### src/rtl/fetch_stage_if.sv
// Fetch-stage interface bundle: downstream control, instruction-memory port and IF/ID outputs.
interface fetch_stage_if #(
    parameter int unsigned n = 32,
    parameter int unsigned r = 6
);
    logic         stall;
    logic         flush;
    logic         redirect;
    logic [n-1:0] redirect_pc;
    logic [r-1:0] imem_addr;
    logic [n-1:0] imem_rdata;
    logic [n-1:0] pc;
    logic [n-1:0] if_instr;
    logic [n-1:0] if_pc;
    logic [n-1:0] if_pc_plus4;
    logic         if_valid;
    logic         fault;

    // Fetch stage side
    modport master (
        input  stall, flush, redirect, redirect_pc, imem_rdata,
        output imem_addr, pc, if_instr, if_pc, if_pc_plus4, if_valid, fault
    );

    // Pipeline / memory side
    modport slave (
        output stall, flush, redirect, redirect_pc, imem_rdata,
        input  imem_addr, pc, if_instr, if_pc, if_pc_plus4, if_valid, fault
    );
endinterface

### src/rtl/fetch_stage.sv
// Instruction-fetch stage: owns the PC, drives the async-read instruction memory and
// registers the returned word into the IF/ID pipeline register. Bad PCs halt the stage.
module fetch_stage #(
    parameter int unsigned n        = 32,
    parameter int unsigned r        = 6,
    parameter logic [n-1:0] RESET_PC = '0
) (
    input  logic          clk,
    input  logic          reset,
    fetch_stage_if.master bus
);
    typedef enum logic [1:0] {StBoot, StRun, StHalt} state_e;

    // First byte address past the end of memory, one bit wider so it never overflows.
    localparam logic [n:0] PcLimit = (n+1)'(1) << (r + 2);

    state_e       state_q, state_d;
    logic [n-1:0] pc_q, pc_d;
    logic [n-1:0] if_instr_q, if_instr_d;
    logic [n-1:0] if_pc_q, if_pc_d;
    logic [n-1:0] if_pc_plus4_q, if_pc_plus4_d;
    logic         if_valid_q, if_valid_d;
    logic         fault_q, fault_d;

    logic [n-1:0] pc_plus4;
    logic         pc_bad;
    logic         redirect_bad;

    assign pc_plus4     = pc_q + n'(4);
    assign pc_bad       = (pc_q[1:0] != 2'b00) || ({1'b0, pc_q} >= PcLimit);
    assign redirect_bad = (bus.redirect_pc[1:0] != 2'b00);

    // Next-state: fault check beats redirect beats stall beats flush beats normal fetch.
    always_comb begin
        state_d       = state_q;
        pc_d          = pc_q;
        if_instr_d    = if_instr_q;
        if_pc_d       = if_pc_q;
        if_pc_plus4_d = if_pc_plus4_q;
        if_valid_d    = if_valid_q;
        fault_d       = fault_q;
        case (state_q)
            StBoot: begin
                state_d    = StRun;
                if_valid_d = 1'b0;
            end
            StRun: begin
                if (pc_bad) begin
                    state_d    = StHalt;
                    fault_d    = 1'b1;
                    if_valid_d = 1'b0;
                end else if (bus.redirect) begin
                    if_valid_d = 1'b0;
                    if (redirect_bad) begin
                        state_d = StHalt;
                        fault_d = 1'b1;
                    end else begin
                        pc_d = bus.redirect_pc;
                    end
                end else if (bus.stall) begin
                    if (bus.flush) begin
                        if_valid_d = 1'b0;
                    end
                end else if (bus.flush) begin
                    pc_d       = pc_plus4;
                    if_valid_d = 1'b0;
                end else begin
                    pc_d          = pc_plus4;
                    if_instr_d    = bus.imem_rdata;
                    if_pc_d       = pc_q;
                    if_pc_plus4_d = pc_plus4;
                    if_valid_d    = 1'b1;
                end
            end
            StHalt: begin
                if_valid_d = 1'b0;
                fault_d    = 1'b1;
            end
            default: begin
                state_d    = StHalt;
                fault_d    = 1'b1;
                if_valid_d = 1'b0;
            end
        endcase
    end

    // State and IF/ID registers with asynchronous reset.
    always_ff @(posedge clk or posedge reset) begin
        if (reset) begin
            state_q       <= StBoot;
            pc_q          <= RESET_PC;
            if_instr_q    <= '0;
            if_pc_q       <= '0;
            if_pc_plus4_q <= '0;
            if_valid_q    <= 1'b0;
            fault_q       <= 1'b0;
        end else begin
            state_q       <= state_d;
            pc_q          <= pc_d;
            if_instr_q    <= if_instr_d;
            if_pc_q       <= if_pc_d;
            if_pc_plus4_q <= if_pc_plus4_d;
            if_valid_q    <= if_valid_d;
            fault_q       <= fault_d;
        end
    end

    assign bus.imem_addr   = pc_q[r+1:2];
    assign bus.pc          = pc_q;
    assign bus.if_instr    = if_instr_q;
    assign bus.if_pc       = if_pc_q;
    assign bus.if_pc_plus4 = if_pc_plus4_q;
    assign bus.if_valid    = if_valid_q;
    assign bus.fault       = fault_q;
endmodule

### src/flat_wrapper.sv
// flat-port wrapper written by rule: the top's interface ports become plain ports
module fetch_stage_flat 
#(
    parameter int unsigned n        = 32,
    parameter int unsigned r        = 6,
    parameter logic [n-1:0] RESET_PC = '0
)
  (clk, reset, bus_stall, bus_flush, bus_redirect, bus_redirect_pc, bus_imem_rdata, bus_imem_addr, bus_pc, bus_if_instr, bus_if_pc, bus_if_pc_plus4, bus_if_valid, bus_fault);
  fetch_stage_if #(.n(n), .r(r)) bus_i ();
  input  logic clk;
  input  logic reset;
  input wire logic [$bits(bus_i.stall)-1:0] bus_stall;
  input wire logic [$bits(bus_i.flush)-1:0] bus_flush;
  input wire logic [$bits(bus_i.redirect)-1:0] bus_redirect;
  input wire logic [$bits(bus_i.redirect_pc)-1:0] bus_redirect_pc;
  input wire logic [$bits(bus_i.imem_rdata)-1:0] bus_imem_rdata;
  output wire logic [$bits(bus_i.imem_addr)-1:0] bus_imem_addr;
  output wire logic [$bits(bus_i.pc)-1:0] bus_pc;
  output wire logic [$bits(bus_i.if_instr)-1:0] bus_if_instr;
  output wire logic [$bits(bus_i.if_pc)-1:0] bus_if_pc;
  output wire logic [$bits(bus_i.if_pc_plus4)-1:0] bus_if_pc_plus4;
  output wire logic [$bits(bus_i.if_valid)-1:0] bus_if_valid;
  output wire logic [$bits(bus_i.fault)-1:0] bus_fault;
  assign bus_i.stall = bus_stall;
  assign bus_i.flush = bus_flush;
  assign bus_i.redirect = bus_redirect;
  assign bus_i.redirect_pc = bus_redirect_pc;
  assign bus_i.imem_rdata = bus_imem_rdata;
  assign bus_imem_addr = bus_i.imem_addr;
  assign bus_pc = bus_i.pc;
  assign bus_if_instr = bus_i.if_instr;
  assign bus_if_pc = bus_i.if_pc;
  assign bus_if_pc_plus4 = bus_i.if_pc_plus4;
  assign bus_if_valid = bus_i.if_valid;
  assign bus_fault = bus_i.fault;
  fetch_stage #(.n(n), .r(r), .RESET_PC(RESET_PC)) u_core (.clk(clk), .reset(reset), .bus(bus_i));
endmodule
### config.mk
export PLATFORM = asap7
export DESIGN_NAME = fetch_stage_flat
export DESIGN_NICKNAME = d
export VERILOG_FILES = /design/src/rtl/fetch_stage_if.sv /design/src/rtl/fetch_stage.sv /design/src/flat_wrapper.sv
export SDC_FILE = /design/constraint.sdc
export NUM_CORES = 1
export LEC_CHECK = 0
export BUFFER_PORTS_ARGS = -buffer_cell BUFx2_ASAP7_75t_R
export CAP_MARGIN = 0
export CORE_MARGIN = 2
export CORE_UTILIZATION = 57
export CORNER = WC
export DETAILED_ROUTE_END_ITERATION = 8
export PLACE_DENSITY_LB_ADDON = 0.25
export SLEW_MARGIN = 20
export SYNTH_ARGS = -nofsm -noshare
export SYNTH_HDL_FRONTEND = slang
export SYNTH_SLANG_ARGS = --single-unit
### constraint.sdc
# times in ps, capacitances in fF
create_clock -name clk -period 1740 [get_ports clk]
set_clock_uncertainty 20 [all_clocks]
set_input_delay 87 -clock clk [delete_from_list [all_inputs] [get_ports clk]]
set_output_delay 87 -clock clk [all_outputs]
set_load 0.5 [all_outputs]
==> results.md, run 1 <==
* Run status: finished clean
* Via density per instance at 6.223
* Fin nets at 1062
* Chip Width at 16.35 um
* Total CTS buffers at 17
* Fin area at 118.1 sq um
* Hpwl dp at 1606 um
* TritonCTS clock tree: built
* All-Layer GR Usage at 9.759%
* Final setup TNS at 0 ps
* Pwr Density at 1071 nW/um^2
* Sequential share of the synthesized area at 56.66%
* Seq cells post-synth at 130
* Largest net degree at the start of global routing at 91
* Cell area after synthesis at 86.97 sq um
* Critical Path End Type: flip-flop
* Clk buf depth at 2
* Fillers at 728
* FF+latch area at 49.28 sq um
* Dpl ws at 1059 ps
* Required @ worst endpoint at 1807 ps
* Synth warn at 1
* Vias in the first global route at 6279
* Initial drt markers at 261
* Detail Route Antenna Nets at 0
* Max Transition Viols Final at 0
* Grt total ovfl at 0
* Via Count at 6814
* CORE AREA at 148.9 sq um
* Crit Path Max Fanout at 90
* Fmax at 1516 MHz
* Power, Total at 126.4 uW
* # rows at 45
* Chip height at 16.35 um
* Tmin final at 659.6 ps
* Router iterations before antenna repair at 4
* Area post-placement at 107.7 sq um
* Worst Setup Start Kind: flip-flop
* Root Driver: BUFx4
* Die area at 267.4 sq um
* DRC at 0
* Area occupied by multi-input gates at 28.33 sq um
* Post-Route WL at 2192 um
* I/O Pins at 205
* Crit path DAT at 727 ps
* Layout cell share with drive strength beyond 1 at 43.28%
* # setup viols final at 0
* Synth unique cells at 29
* Commonest non-fill, non-tap cell in the layout: BUFx2
* Most frequent cells in the layout: BUFx2 (274), INVx1 (140), DFFASRHQNx1 (130), TIEHIx1 (130), AND2x2 (60)
* WS Path Type: flip-flop to flip-flop
* Clk sinks at 130
* Initial core utilization at 58.39%
* CTS clock-pin slew for the worst setup and hold paths at 21 ps
* Unrepaired setup endpoints after global routing: false
* Mapped Cells at 605
* First-pass GRT wire length at 3328 um
* Max IR drop VDD at 0.5529 mV
* Max cap viols at 0
* Syn Area/Cell at 0.1438 sq um
* Period utilisation layout at 37.91%
* PnR worst setup slack at 1080 ps
* Ant. Diodes at 0
* Worst-Skew Late Latency at 122 ps
* Final core occ at 79.28%
* Routed len/inst at 2.002 um
* Post-cts sizing count at 0
* Routability cong. at 0.5795
* Hold Path Class: input pin to flip-flop
* Leakage at 1396 nW
* Fin. Hold Viols at 0
* Slew HR at 23.12%
* PortBufs at 204
* Area growth, synth to finish at 35.76%
* H-tree depth at 4
* Worst Tran Pin Value at 246.0 ps
==> state kept, by name (all words and copies together) (netlist names) <==
name,count
u_core.bus.pc,32
u_core.state_q,2
u_core.bus.if_pc_plus4,32
u_core.bus.if_instr,32
u_core.bus.if_pc,30
u_core.bus.if_valid,1
u_core.bus.fault,1
==> cells by family (layout without fill, tap and decap cells) <==
kind of cell              count (synthesis)  count (layout)  share of synthesized area [%]
other                                     1             130                        0.05029
DFF                                     130             130                          56.66
and+or+nand+nor                         180             180                          19.09
xor gates and xnor gates                  2               2                         0.3688
buffers and inverters                   181             452                          10.71
AOI/OAI and AO/OA                       111             111                          13.11
==> worst paths after layout <==
kind	to	cells past startpoint	slack [ps]	startpoint
hold / removal	u_core.bus.pc[5]	3	5	bus_redirect_pc[5]
setup reg to reg	u_core.bus.if_instr[31]	7	1080	u_core.bus.pc[13]
max in group asynchronous	u_core.bus.if_instr[26]	4	1450	reset
min in group asynchronous	u_core.bus.if_pc[17]	3	12	reset
setup / recovery	u_core.bus.if_instr[31]	7	1080	u_core.bus.pc[13]
hold reg to reg	u_core.bus.fault	1	66	u_core.bus.fault
==> synth_stat cells <==
cell / n / area share [%]
XNOR2x2: 2 / 0.37
NOR3x1: 2 / 0.37
AND2x2: 60 / 6.0
AO32x1: 5 / 0.67
OR3x2: 1 / 0.12
AO22x1: 5 / 0.75
OR3x1: 8 / 0.80
AOI22x1: 1 / 0.17
DFFASRHQNx1: 130 / 57
OR4x2: 4 / 0.54
OA211x2: 1 / 0.13
OR2x2: 6 / 0.60
BUFx4f: 2 / 0.27
OAI21x1: 11 / 1.5
OR4x1: 2 / 0.23
INVx1: 141 / 7.1
NAND2x1: 59 / 5.9
OAI22x1: 3 / 0.50
OA21x2: 49 / 5.8
AO21x1: 35 / 3.5
AND5x1: 5 / 0.67
TIEHIx1: 1 / 0.050
BUFx2: 36 / 3.0
NOR2x1: 6 / 0.60
AOI21x1: 1 / 0.13
AND4x1: 14 / 1.6
BUFx6f: 2 / 0.34
AND3x1: 6 / 0.60
OR5x1: 7 / 0.94
==> worst max-delay path, stage by stage, from the launching register on <==
cell	delay, ps
DFFASRHQNx1	122
NAND2x1	23
OR5x1	77
OR5x1	67
BUFx5	89
BUFx3	117
NAND2x1	42
OA21x2	40
==> routing by layer <==
layer	vias up	track usage [%]	wire length, um
M3	576	19.75	1091
M7	-	0	0
M1	2513	-	-
M2	3592	20.49	690
M4	133	3.860	278
M6	0	0	0
M5	0	3.849	131
==> power breakdown <==
group / total [mW] / internal, mW / switching (mW)
Clock: 0.0700 / 0.0432 / 0.0267
Sequential: 0.0460 / 0.0457 / 0
Combinational: 0.0104 / 0.00415 / 0.00526
==> repair_timing <==
action                                  in CTS  in global routing
setup buffers                                0                  0
endpoints found under the setup margin       0                  0
hold endpoints to repair                   105                 14
hold buffers                                53                 14
==> stage by stage <==
stage | hold WS [ps] | cells
final | 4.642 | 1095
after global routing | -0.6645 | 1095
after CTS | 1.022 | 1079
after detailed placement | 63.36 | 995
after global placement | 61.83 | 993
after floorplan | 57.81 | 734
==> cell type report <==
| type | instances | area share, % |
|---|---|---|
| multi-input cells | 293 | 23.99 |
| flip-flops and latches | 130 | 41.74 |
| tie cells | 130 | 4.816 |
| clock buffers | 24 | 3.853 |
| inverters | 141 | 5.261 |
| clock inverters | 7 | 0.4693 |
| well taps | 90 | 2.223 |
| repair buffers | 280 | 17.65 |
Power figures use the tool's default switching activity.
==> run 2: changes to the inputs <==
--- a/config.mk
+++ b/config.mk
@@ -5,10 +5,11 @@
 export SDC_FILE = /design/constraint.sdc
 export NUM_CORES = 1
 export LEC_CHECK = 0
+export ABC_AREA = 1
 export BUFFER_PORTS_ARGS = -buffer_cell BUFx2_ASAP7_75t_R
 export CAP_MARGIN = 0
 export CORE_MARGIN = 2
-export CORE_UTILIZATION = 57
+export CORE_UTILIZATION = 50
 export CORNER = WC
 export DETAILED_ROUTE_END_ITERATION = 8
 export PLACE_DENSITY_LB_ADDON = 0.25
==> constraint.sdc (replaced) <==
# times in ps, capacitances in fF
create_clock -name clk -period 560 [get_ports clk]
set_clock_uncertainty 20 [all_clocks]
set_input_delay 28 -clock clk [delete_from_list [all_inputs] [get_ports clk]]
set_output_delay 28 -clock clk [all_outputs]
set_load 0.5 [all_outputs]
==> results.md, run 2 <==
* Final core occ at 70.99%
* P_sw at 125.2 uW
* Cell area after synthesis at 110.2 sq um
* PortBufs at 204
* Crit path DAT at 636 ps
* Sw Share at 28.61%
* Hpwl dp at 1942 um
* Period utilisation layout at 97.26%
* Chip Width at 18.84 um
* Reg power frac at 37.3%
* Pwr Density at 2867 nW/um^2
* CORE AREA at 214.9 sq um
* Detail Route Antenna Nets at 0
* Post-Route WL at 2735 um
* DRC at 0
* Area leader, netlist: DFFASRHQNx1
* Ant. Diodes at 0
* Leakage at 1804 nW
* Layout cell share with drive strength beyond 1 at 41.74%
* # setup viols final at 0
* Hold Path Class: input pin to flip-flop
* Post-synth top cells: INVx1 (181), OAI21x1 (132), DFFASRHQNx1 (130)
* Initial drt markers at 125
* Tmin final at 544.6 ps
* # rows at 54
* Worst Tran Pin Value at 190.0 ps
* Max Transition Viols Final at 0
* Via density per instance at 5.893
* Int Pwr at 310.5 uW
* Fin nets at 1424
* Post-CTS setup buffers at 0
* Routed len/inst at 1.853 um
* Final setup TNS at 0 ps
* TritonCTS clock tree: built
* Mapped Cells at 807
* Vias in the first global route at 8341
* Commonest non-fill, non-tap cell in the layout: BUFx2
* Area growth, synth to finish at 38.48%
* Crit Path Max Fanout at 16
* Max IR drop VDD at 2.075 mV
* Sequential share of the synthesized area at 44.73%
* Fin area at 152.6 sq um
* All-Layer GR Usage at 9.399%
* Worst Setup Start Kind: flip-flop
* Ranking of synthesized cells by area: DFFASRHQNx1 (45%), OAI21x1 (14%), NOR2x1 (7.6%), INVx1 (7.2%), NAND2x1 (4.4%)
* Chip height at 18.84 um
* Slew HR at 40.61%
* Worst-Skew Late Latency at 124 ps
* Fin. Hold Viols at 0
* Grt total ovfl at 0
* Synth warn at 1
* Dpl ws at 59.04 ps
* M4 routed WL at 269 um
* Wire length on M3 at 1385 um
* First-pass GRT wire length at 4361 um
* Root Driver: BUFx4
* Area post-placement at 131.3 sq um
* Fmax at 1836 MHz
* Critical Path End Type: flip-flop
* Most frequent cells in the layout: BUFx2 (448), INVx1 (179), OAI21x1 (132)
* Required @ worst endpoint at 651 ps
* Routability cong. at 0.5645
* Comb power frac at 12.6%
* I/O Pins at 205
* WS Path Type: flip-flop to flip-flop
* Clk sinks at 130
* Unrepaired setup endpoints after global routing: false
* M2 WL at 942 um
* Seq cells post-synth at 130
* Run status: finished clean
* Total CTS buffers at 17
* Synth async-reset ratio at 100.0%
* H-tree depth at 4
* Router iterations before antenna repair at 2
* Max cap viols at 0
* Clock power frac at 50.1%
* Top-area cell type share of the netlist area at 44.73%
* Syn Area/Cell at 0.1365 sq um
* Via Count at 8698
* Primary FF master, synth: DFFASRHQNx1
* Most frequent cell after synthesis: INVx1
* Hold WS at 9.433 ps
* Die area at 355.1 sq um
* CTS clock-pin slew for the worst setup and hold paths at 23 ps
* Synth unique cells at 30
* Largest net degree at the start of global routing at 63
* PnR worst setup slack at 15.35 ps
* Initial core utilization at 51.26%
* Clk buf depth at 2
==> run 2: cell types whose count changed after synthesis, moves of 40 or more <==
cell	before	now
OAI21x1	11	132
NOR2x1	6	96
AND2x2	60	14
OA21x2	49	4
INVx1	141	181
==> run 2: final timing paths <==
path	depth (start not counted)	endpoint	start	slack (ps)
max	11	u_core.bus.if_instr[25]	u_core.bus.pc[11]	15
max reg2reg	11	u_core.bus.if_instr[25]	u_core.bus.pc[11]	15
max in group asynchronous	6	u_core.bus.pc[14]	reset	419
min	7	u_core.bus.if_instr[8]	bus_imem_rdata[8]	9
min reg2reg	1	u_core.bus.fault	u_core.bus.fault	63
min in group asynchronous	6	u_core.bus.if_pc[9]	reset	23
==> run 2: per-stage QoR <==
step	total power, mW	std cells
finish	0.4375	1476
global route	0.4505	1476
detailed placement	0.2045	1226
CTS	0.4392	1476
floorplan	0.1914	936
global placement	0.2042	1226
==> run 2: area by class of cell <==
| class | instances | area, sq um |
|---|---|---|
| Clock buffer | 20 | 3.922 |
| Clock inverter | 12 | 1.400 |
| Fill cell | 1087 | 62.36 |
| Inverter | 187 | 8.369 |
| Multi-Input combinational cell | 428 | 46.45 |
| Sequential cell | 130 | 49.28 |
| Tap cell | 108 | 3.149 |
| Tie cell | 130 | 5.686 |
| Timing Repair Buffer | 461 | 34.32 |
==> run 2: worst max-delay path: stages, from the launching register on <==
cell and delay (ps):
DFFASRHQNx1 119, BUFx2 56, NAND2x1 24, NOR2x1 22
NAND2x1 23, NOR2x1 30, NAND2x1 25, NOR2x1 31
NAND2x2 59, BUFx6f 59, OAI21x1 21, BUFx2 33
==> run 2: power groups by stage <==
| stage | clock [mW] | combinational (mW) | sequential, mW |
|---|---|---|---|
| global placement | 0 | 0.0373 | 0.167 |
| CTS | 0.222 | 0.0544 | 0.163 |
| detailed placement | 0 | 0.0376 | 0.167 |
| global route | 0.229 | 0.0583 | 0.163 |
| finish | 0.219 | 0.0551 | 0.163 |
| floorplan | 0 | 0.0243 | 0.167 |
==> run 2: layer usage <==
metal	part of all wire, %	vias to the layer above	GRT usage, %
M7	0	-	0
M5	5.1	0	3.119
M2	34	4672	19.60
M1	-	3365	-
M3	51	530	19.75
M6	0	0	0
M4	9.8	131	3.251
==> run 2: timing repair <==
action	4_1_cts	5_1_grt
endpoints found under the hold margin	144	0
hold buffers	218	0
endpoints found under the setup margin	0	0
==> run 2: kinds of logic after synthesis <==
family          share of synthesized area [%]
compound gates                          17.39
xor+xnor                                1.601
buf+inv                                 13.07
flops                                   44.73
other cells                           0.03970
simple gates                            23.17
==> run 3: changes to the inputs <==
--- a/config.mk
+++ b/config.mk
@@ -8,6 +8,7 @@
 export ABC_AREA = 1
 export BUFFER_PORTS_ARGS = -buffer_cell BUFx2_ASAP7_75t_R
 export CAP_MARGIN = 0
+export CORE_ASPECT_RATIO = 1.2
 export CORE_MARGIN = 2
 export CORE_UTILIZATION = 50
 export CORNER = WC
==> results.md, run 3 (same netlist as run 2, synthesis figures left out) <==
* Run status: finished clean
* Vias in the first global route at 8357
* Leakage at 1810 nW
* Grt total ovfl at 0
* Via Count at 8648
* Fmax at 1827 MHz
* Worst path buffer plus inverter count at 2
* Tmin final at 547.2 ps
* WS Path Type: flip-flop to flip-flop
* Fin nets at 1432
* Post-Route WL at 2764 um
* Max IR drop VDD at 1.792 mV
* Area growth, synth to finish at 40.08%
* Root Driver: BUFx4
* Critical Path End Type: flip-flop
* # setup viols final at 0
* Top delay family on crit path: simple AND/OR/NAND/NOR gates
* DRC at 0
* TritonCTS clock tree: built
* Worst Setup Start Kind: flip-flop
* # rows at 59
* Slowest-stage cell, CP: DFFASRHQNx1
* All-Layer GR Usage at 9.383%
* Router iterations before antenna repair at 3
* M2 WL at 890 um
* Critical Path Stages at 10
* Detail Route Antenna Nets at 0
* Final setup TNS at 0 ps
* Crit path cell chain: NAND2x1, NOR2x1, NAND2x2, NOR2x2, NAND2x1, OR2x2, BUFx5, OAI21x1, OAI21x1, BUFx2
* Required @ worst endpoint at 631 ps
* PnR worst setup slack at 12.76 ps
* Most frequent cells in the layout: BUFx2 (457), INVx1 (179), OAI21x1 (132)
* Clk buf depth at 2
* Post-cts sizing count at 0
* Max cap viols at 0
* Crit path DAT at 618 ps
* Initial core utilization at 51.44%
* Layout cell share with drive strength beyond 1 at 42.08%
* First-pass GRT wire length at 4303 um
* Final std cells w/o fill at 1494
* Critical Path Sink: u_core.bus.if_instr[16]
* Commonest non-fill, non-tap cell in the layout: BUFx2
* Slew HR at 31.95%
* Final core occ at 72.06%
* Worst r2r src: u_core.bus.pc[13]
* Clk sinks at 130
* H-tree depth at 4
* Largest net degree at the start of global routing at 59
* PortBufs at 204
* Worst-Skew Late Latency at 125 ps
* Routed len/inst at 1.850 um
* Crit path launch: u_core.bus.pc[13]
* Chip height at 20.26 um
* Dpl ws at 48.33 ps
* Ant. Diodes at 0
* Fin. Hold Viols at 0
* Initial drt markers at 175
* Chip Width at 17.55 um
* Hpwl dp at 1926 um
* Pwr Density at 2836 nW/um^2
* Worst reg-to-reg path cell count at 10
* M4 routed WL at 271 um
* Worst path max stage delay at 134 ps
* Worst Tran Pin Value at 217.8 ps
* Hold Path Class: input pin to flip-flop
* Total CTS buffers at 17
* Routability cong. at 0.5450
* Unrepaired setup endpoints after global routing: false
* Die area at 355.6 sq um
* I/O Pins at 205
* CTS clock-pin slew for the worst setup and hold paths at 25 ps
* Via density per instance at 5.788
* Max Transition Viols Final at 0
* R2R Path End: u_core.bus.if_instr[16]
* R2R setup slack at 13 ps
* Placed insts at 1235
* Period utilisation layout at 97.72%
* Power, Total at 437.8 uW
* CORE AREA at 214.2 sq um
* Crit Path Max Fanout at 32
* Wire length on M3 at 1475 um
==> run 3: changes by cell type in the layout (fill, tap and decap cells not counted), moves of 3 or more <==
cell | before | now
BUFx8 | 3 | 0
INVx5 | 6 | 2
BUFx6f | 7 | 3
CKINVDCx5p33 | 1 | 4
BUFx2 | 448 | 457
==> run 3: how the worst min path moves through the flow <==
stage	from	to	slack, ps	cells past startpoint
6_report	bus_redirect_pc[10]	u_core.bus.pc[10]	7	7
2_1_floorplan	bus_imem_rdata[0]	u_core.bus.if_instr[0]	12	2
3_5_place_dp	bus_imem_rdata[8]	u_core.bus.if_instr[8]	40	3
5_1_grt	bus_imem_rdata[20]	u_core.bus.if_instr[20]	3	7
4_1_cts	bus_imem_rdata[7]	u_core.bus.if_instr[7]	2	7
3_3_place_gp	bus_imem_rdata[16]	u_core.bus.if_instr[16]	39	3
==> run 3: layer usage <==
metal / global-route usage, % / vias up / share of wire (%)
M7: 0 / - / 0
M6: 0 / 0 / 0
M5: 2.838 / 0 / 4.6
M4: 2.964 / 131 / 9.8
M3: 20.78 / 499 / 53
M2: 18.87 / 4637 / 32
M1: - / 3381 / -
==> run 3: worst min-delay path, delay by kind of cell <==
kind,cells,cell delay [ps]
AND/OR/NAND/NOR,1,14
buffers and inverters,4,99
AO/OA/AOI/OAI,2,34
==> run 3: repair_timing <==
item                       4_1_cts  5_1_grt
setup buffers                    0        8
setup endpoints to repair        0       16
hold buffers                   218        1
hold endpoints to repair       144        1
==> run 3: final cells by class <==
| type | count | area [sq um] |
|---|---|---|
| fillers | 1050 | 59.85 |
| clock buffers | 17 | 3.368 |
| multi-input cells | 428 | 46.45 |
| tie cells | 130 | 5.686 |
| well taps | 118 | 3.441 |
| repair buffers | 469 | 34.63 |
| flip-flops and latches | 130 | 49.28 |
| clock inverters | 15 | 3.120 |
| inverters | 187 | 8.369 |
==> run 3: power by group <==
group / internal [mW] / total, mW / switching [mW]
sequential: 0.160 / 0.163 / 0.00260
clock: 0.114 / 0.219 / 0.106
combinational: 0.0264 / 0.0551 / 0.0273
total: 0.300 / 0.438 / 0.136
==> run 3: per-stage QoR <==
step	instance area, sq um	hold WS, ps
2_1_floorplan	115.8	12.13
3_3_place_gp	131.2	39.13
3_5_place_dp	131.2	39.83
4_1_cts	153.6	1.936
5_1_grt	154.3	2.705
6_report	154.3	7.162
